--- src/rtl/time_step_pkg.sv ---
// Shared types and helpers for the lattice time-step counter.
package time_step_pkg;

    // Counter FSM states: no step taken yet, stepping, terminal count reached.
    typedef enum logic [1:0] {
        IDLE     = 2'd0,
        COUNTING = 2'd1,
        DONE     = 2'd2
    } ts_state_e;

    // The count carries one extra bit over the base width so that MAX_TIME
    // itself is representable even when it is a power of two.
    function automatic int count_width(input int base_w);
        return base_w + 1;
    endfunction

endpackage

--- src/rtl/time_step_counter_reset_sync.sv ---
// Two-flop reset synchronizer: asserts immediately, releases on the second
// rising clock edge after the raw reset falls.
module reset_sync (
    input  logic i_clk,
    input  logic i_rst,
    output logic o_rst
);

    logic r_meta;
    logic r_sync;

    // Shift a deasserted level through two flops; any raw assert clears both at once.
    always_ff @(posedge i_clk or posedge i_rst) begin
        if (i_rst) begin
            r_meta <= 1'b1;
            r_sync <= 1'b1;
        end else begin
            r_meta <= 1'b0;
            r_sync <= r_meta;
        end
    end

    assign o_rst = r_sync;

endmodule

--- src/rtl/time_step_counter.sv ---
// Saturating lattice time-step counter: one step per enabled clock edge,
// holding at MAX_TIME until reset.
module time_step_counter
    import time_step_pkg::*;
#(
    parameter int MAX_TIME         = 100,
    parameter int TIME_COUNT_WIDTH = $clog2(MAX_TIME)
) (
    input  logic                                       Clk,
    input  logic                                       Reset,
    input  logic                                       Enable,
    output logic [count_width(TIME_COUNT_WIDTH)-1:0]   Data_out
);

    localparam int           CW    = count_width(TIME_COUNT_WIDTH);
    localparam logic [CW-1:0] MAX_C = CW'(MAX_TIME);
    localparam logic [CW-1:0] ONE_C = CW'(1);

    logic          w_rst;
    ts_state_e     r_state;
    ts_state_e     w_state_nxt;
    logic [CW-1:0] r_count;
    logic [CW-1:0] w_count_nxt;
    logic [CW-1:0] w_count_inc;

    // Raw Reset asserts straight through; its release is aligned to Clk.
    reset_sync u_reset_sync (
        .i_clk (Clk),
        .i_rst (Reset),
        .o_rst (w_rst)
    );

    assign w_count_inc = r_count + ONE_C;

    // State and count registers; cleared asynchronously by the synchronized reset.
    always_ff @(posedge Clk or posedge w_rst) begin
        if (w_rst) begin
            r_state <= IDLE;
            r_count <= '0;
        end else begin
            r_state <= w_state_nxt;
            r_count <= w_count_nxt;
        end
    end

    // Next-state and next-count: the increment only happens below MAX_TIME,
    // so the count can never wrap.
    always_comb begin
        w_state_nxt = r_state;
        w_count_nxt = r_count;
        case (r_state)
            IDLE: begin
                if (Enable) begin
                    w_count_nxt = ONE_C;
                    w_state_nxt = (ONE_C == MAX_C) ? DONE : COUNTING;
                end
            end
            COUNTING: begin
                if (Enable) begin
                    w_count_nxt = w_count_inc;
                    if (w_count_inc == MAX_C) begin
                        w_state_nxt = DONE;
                    end
                end
            end
            DONE: begin
                w_count_nxt = MAX_C;
            end
            default: begin
                w_state_nxt = IDLE;
                w_count_nxt = '0;
            end
        endcase
    end

    assign Data_out = r_count;

`ifndef SYNTHESIS
    logic [CW-1:0] r_prev;
    logic          r_prev_vld;

    // Output never exceeds the terminal count.
    a_max : assert property (@(posedge Clk) Data_out <= MAX_C)
        else $error("Data_out above MAX_TIME");

    // Compare each sampled output with the previous one; history is dropped on reset.
    always @(posedge Clk or posedge w_rst) begin
        if (w_rst) begin
            r_prev     <= '0;
            r_prev_vld <= 1'b0;
        end else begin
            if (r_prev_vld) begin
                a_no_dec : assert (Data_out >= r_prev)
                    else $error("Data_out decremented without reset");
                a_step1 : assert ((Data_out - r_prev) <= ONE_C)
                    else $error("Data_out advanced by more than one");
            end
            r_prev     <= Data_out;
            r_prev_vld <= 1'b1;
        end
    end
`endif

endmodule

--- config.mk ---
export PLATFORM = ihp-sg13g2
export DESIGN_NAME = time_step_counter
export DESIGN_NICKNAME = d
export VERILOG_FILES = /design/src/rtl/time_step_pkg.sv /design/src/rtl/time_step_counter_reset_sync.sv /design/src/rtl/time_step_counter.sv
export SDC_FILE = /design/constraint.sdc
export NUM_CORES = 1
export LEC_CHECK = 0
export BUFFER_PORTS_ARGS = -buffer_cell sg13g2_buf_2
export CELL_PAD_IN_SITES_DETAIL_PLACEMENT = 0
export CELL_PAD_IN_SITES_GLOBAL_PLACEMENT = 1
export CORE_AREA = 22 22 85 88
export CTS_CLUSTER_SIZE = 6
export DETAILED_ROUTE_END_ITERATION = 6
export DIE_AREA = 0 0 107 110
export PLACE_DENSITY_LB_ADDON = 0.1
export SETUP_SLACK_MARGIN = 0.02
export SLEW_MARGIN = 20
export SYNTH_ARGS = -nofsm -noshare
export SYNTH_HDL_FRONTEND = slang
export SYNTH_HIERARCHICAL = 1
export SYNTH_SLANG_ARGS = --single-unit
--- constraint.sdc ---
create_clock -name Clk -period 1.2 [get_ports Clk]
set_clock_uncertainty 0.15 [all_clocks]
set_input_delay 0.24 -clock Clk [delete_from_list [all_inputs] [get_ports Clk]]
set_output_delay 0.24 -clock Clk [all_outputs]
set_load 0.05 [all_outputs]
Yosys cells after proc, flatten, opt, wreduce, memory -nomap -nowiden
Index checks and enable logic that the tools add are counted.
{"block": "word_totals", "reg_bits": 12, "elab_cells": 22, "out_inout_bits": 8, "mem_bits_ro": 0, "memories": 0, "latchBits": 0, "inputBits": 3, "ramBits": 0}
{"block": "op_classes", "mux": 7, "div": 0, "addsub": 1, "n_eq_ne": 6, "n_mul": 0, "n_bitwise": 1, "shifts": 0, "n_reduce_logical": 3, "n_lt_le_gt_ge": 0}
{"op": "8-bit one-hot mux with 3 select lines", "count": 1}
{"op": "8-bit 2-to-1 mux", "count": 2}
{"op": "8-bit by 1-bit adder with 8-bit output (second input constant)", "count": 1}
{"op": "8-bit by 7-bit == test with 1-bit output (second input constant)", "count": 1}
{"op": "2-bit 2-to-1 mux", "count": 3}
{"op": "2-bit != test (second input constant)", "count": 3}
{"op": "2-bit one-hot mux with 3 select lines", "count": 1}
{"op": "4-bit AND reduction", "count": 1}
{"op": "2-bit by 1-bit == test with 1-bit output (second input constant)", "count": 1}
{"op": "2-bit == test (second input constant)", "count": 1}
{"op": "2-bit zero test", "count": 1}
{"op": "2-bit AND reduction", "count": 1}
{"op": "1-bit inverter", "count": 1}

Longest topological paths before layout
{"block": "logic_depth", "word_depth": 5, "depth_mapped": 5, "ltp_nobuf": 4}

Cells and area by module
Netlist, hierarchy kept.
{"mod": "time_step_counter", "instances": 1, "area_per_inst_um2": 1088.5, "seq_area_each_um2": 489.9, "cells_per_inst": 66}
{"mod": "reset_sync", "instances": 1, "area_per_inst_um2": 119.8, "seq_area_each_um2": 98.0, "cells_per_inst": 5}

Least setup slack after synthesis
No wires, ideal clock.
{"block": "synth_timing", "path_type": "register to register", "from": "register r_count[2] (netlist: Data_out[2])", "to": "register r_count[6] (netlist: Data_out[6])", "required_time_ns": 0.930, "path_buffers": 1, "stages_incl_launch_ff": 6, "t_arrival_ns": 1.007, "period_less_slack_ns": 1.277, "setup_time_ns": 0.120, "slack_ns": -0.077, "path_cell_list": "dfrbpq_1 -> and4_1 -> buf_8 -> nand4_1 -> or4_1 -> nand3_1"}
{"block": "synth_via", "elab_chain_len": 3}
{"element": "start, declared", "line_no": "time_step_counter.sv:22", "source": "logic [CW-1:0] r_count;"}
{"element": "start signal, assigned", "line_no": "time_step_counter.sv:42", "source": "r_count <= w_count_nxt;"}
{"element": "8-bit by 1-bit adder with 8-bit output", "line_no": "time_step_counter.sv:33", "source": "assign w_count_inc = r_count + ONE_C;"}
{"element": "8-bit 2-to-1 mux", "line_no": "time_step_counter.sv:59", "source": "if (Enable) begin"}
{"element": "8-bit one-hot mux with 3 select lines", "line_no": "time_step_counter.sv:51", "source": "case (r_state)"}
No other way between the ends. The select of a mux whose other input is x is not followed.
A chain may end at the register's enable or synchronous reset.

Worst setup path in the final report
{"block": "layout_timing", "from": "register r_count[1] (netlist: Data_out[1])", "to": "register r_count[7] (netlist: Data_out[7])"}
Same word-level chain as after synthesis.

==> impl_metrics.json <==
{
  "cp_cell_sequence": "and4_2 > nand4_1 > mux2_1 > a21oi_2",
  "rsz0062_at_grt": "false",
  "fin_crit_sh_pct": 90.5,
  "netlist_area_mm2": 0.00121,
  "cap_viol_max_count": 0,
  "crit_slowest_cell": "dfrbpq_2",
  "grt_pass1_wl_um": 3460,
  "hp-class": "reg -> reg",
  "die_w_um": 107,
  "fin_tns_setup_ns": 0,
  "worst-path-buf-inv": 0,
  "grt_max_degree": 9,
  "drtIter0Drc": 37,
  "via_count": 516,
  "finalSetupViolations": 0,
  "ant_nets": 0,
  "grt_pass1_vias": 559,
  "fin_util_pct": 33.4,
  "synthCells": 71,
  "drv_fanout": 0,
  "die_y_um": 110,
  "endpoint_kind": "register",
  "critical_path_class": "reg -> reg",
  "synth_nets": 74,
  "r2r_slack_ns": 0.11,
  "routed_wl_um": 2100,
  "layout_commonest_cell": "buf_2",
  "yosysWarnings": 4,
  "cts_buffers": 3,
  "use_metal4_pct": 0,
  "cts_num_sinks": 12,
  "holdBufCountCts": 0,
  "status": "complete, no violations",
  "dieArea_mm2": 0.0118,
  "root_buffer": "buf_2",
  "holdCritStartpoint": "u_reset_sync/r_meta",
  "antenna_cells": 0,
  "layout_common_cells": "buf_2 (15), buf_1 (9), dfrbpq_1 (8), nor2_1 (8)",
  "fp.coreArea_mm2": 0.00404,
  "portBuffers": 10,
  "grtUsagemetal2_pct": 6.45,
  "clock_latency_ns": 0.17,
  "cp.arrival_ns": 0.99,
  "gr-usage-metal3_pct": 4.65,
  "whs_endpoint": "u_reset_sync/o_rst",
  "dr.pass1.iters": 4,
  "final_nets": 95,
  "cts_tree": "built",
  "cp_top_family": "simple AND/OR/NAND/NOR gates",
  "ir_worst_vdd_mv": 3.63,
  "synth.yosys.seq_area_share_pct": 48.7,
  "synth_cell_type_count": 27,
  "io_pins": 11,
  "taps": 0,
  "p_leak_nw": 172,
  "worstMarginPinSlew_ns": 0.223,
  "h-tree-depth": 1,
  "slew_headroom_pct": 91.1,
  "start_util_pct": 29.9,
  "startpoint_type": "register",
  "drive_gt1_share_pct": 28.6,
  "cp_data_required_time_ns": 1.10,
  "dp_cells": 87,
  "slew_viol_final": 0,
  "antenna_found_initial": 0,
  "final_cells": 91,
  "cts_buffer_depth": 2,
  "wl_per_cell_um": 23.1,
  "power.density_mw_per_mm2": 1020,
  "via_per_inst": 5.67,
  "timing.fmax_mhz": 921,
  "ys_seq_elements": 12,
  "synthToLayoutAreaGrowth_pct": 11.6,
  "critical-path-max-stage-delay_ns": 0.23,
  "timing.hold.worst_path_depth": 0,
  "grt_overflow": 0,
  "hold_viol_final": 0,
  "drcViolationCount": 0,
  "cts.clk_slew.worst_paths_ns": 0.07,
  "reg2reg_to": "Data_out[7]",
  "gp_congestion": 0.473,
  "rows": 17,
  "gr-usage-all-layers_pct": 2.73,
  "rr_worst_depth": 4,
  "crit_fanout": 7,
  "dp_hpwl_um": 1690,
  "avgSynthCellArea_um2": 17.0,
  "min_period_ns": 1.09,
  "top_usage_layer": "Metal2",
  "r2r_start": "Data_out[1]"
}
[layout make-up]
| type | instances | area (um2) |
|---|---|---|
| inverters | 6 | 38.1 |
| repair buffers | 20 | 167 |
| clock buffers | 4 | 34.5 |
| fillers | 278 | 2690 |
| tie cells | 1 | 7.26 |
| flip-flops and latches | 12 | 595 |
| multi-input cells | 48 | 506 |
[kinds of logic (layout without fill, tap and decap cells)]
logic type             count (synthesis)  after routing  synth area share (%)
buffers and inverters                 10             30                  9.01
other                                  1              1                 0.601
flip-flops                            12             12                  48.7
multiplexers                           4              4                  6.16
AO/OA/AOI/OAI                         14             14                  12.7
AND/OR/NAND/NOR                       30             30                  22.8
[per-stage QoR]
stage                     total power, mW  worst slack (ns)  hold WS [ns]  area, um2
after CTS                            1.39            0.0646        0.0552       1350
after global placement               1.26            0.0353        0.0345       1310
after detailed placement             1.25            0.0354        0.0342       1310
final                                1.38             0.114        0.0528       1350
after floorplan                      1.12            0.0331        0.0336       1220
after global routing                 1.45            0.0259        0.0619       1350
[worst max path at each step]
stage / start / endpoint / slack (ns) / cells past startpoint
2_1_floorplan: Data_out[2] / Data_out[6] / 0.03 / 5
3_3_place_gp: Enable / Data_out[6] / 0.04 / 5
3_5_place_dp: Enable / Data_out[6] / 0.04 / 5
4_1_cts: Data_out[1] / Data_out[6] / 0.06 / 4
5_1_grt: Data_out[1] / Data_out[5] / 0.03 / 5
6_report: Data_out[1] / Data_out[7] / 0.11 / 4
[routing by layer]
layer,share of wire [%],wire length [um]
Metal4,0,0
Metal2,51,1080
Metal5,0,0
Metal3,49,1030
[what timing repair did]
item / CTS / global route
setup buffers: 0 / 0
gates resized for setup: 0 / 1
setup endpoints to repair: 0 / 2
[synth_stat cells]
cell | count | share of area [%]
dfrbpq_1 | 12 | 49
mux2_2 | 1 | 1.7
nand4_1 | 2 | 1.8
nor2b_1 | 4 | 3.0
buf_2 | 1 | 0.75
inv_2 | 3 | 1.8
or4_1 | 1 | 1.2
nor4_1 | 2 | 1.8
o21ai_1 | 2 | 1.5
nor2_1 | 8 | 4.8
inv_1 | 3 | 1.4
nand3b_1 | 1 | 1.1
a21o_1 | 2 | 2.1
nand3_1 | 3 | 2.3
or2_2 | 1 | 0.90
buf_8 | 2 | 3.9
a21oi_1 | 3 | 2.3
nand2_1 | 5 | 3.0
a22oi_1 | 5 | 4.5
and3_1 | 1 | 1.1
tiehi | 1 | 0.60
and4_1 | 1 | 1.2
buf_4 | 1 | 1.2
mux2_1 | 3 | 4.5
a221oi_1 | 1 | 1.2
or2_1 | 1 | 0.75
a21oi_2 | 1 | 1.2
[report_power, final]
group          total, mW  internal (mW)  switching [mW]
clock              0.138         0.0593          0.0786
combinational      0.485          0.181           0.304
sequential         0.753          0.675          0.0781
[sequential cells by signal (all words and copies together), names as in the netlist]
signal,count
u_reset_sync/r_meta,1
u_reset_sync/o_rst,1
r_state,2
Data_out,8
Power figures use the tool's default switching activity.
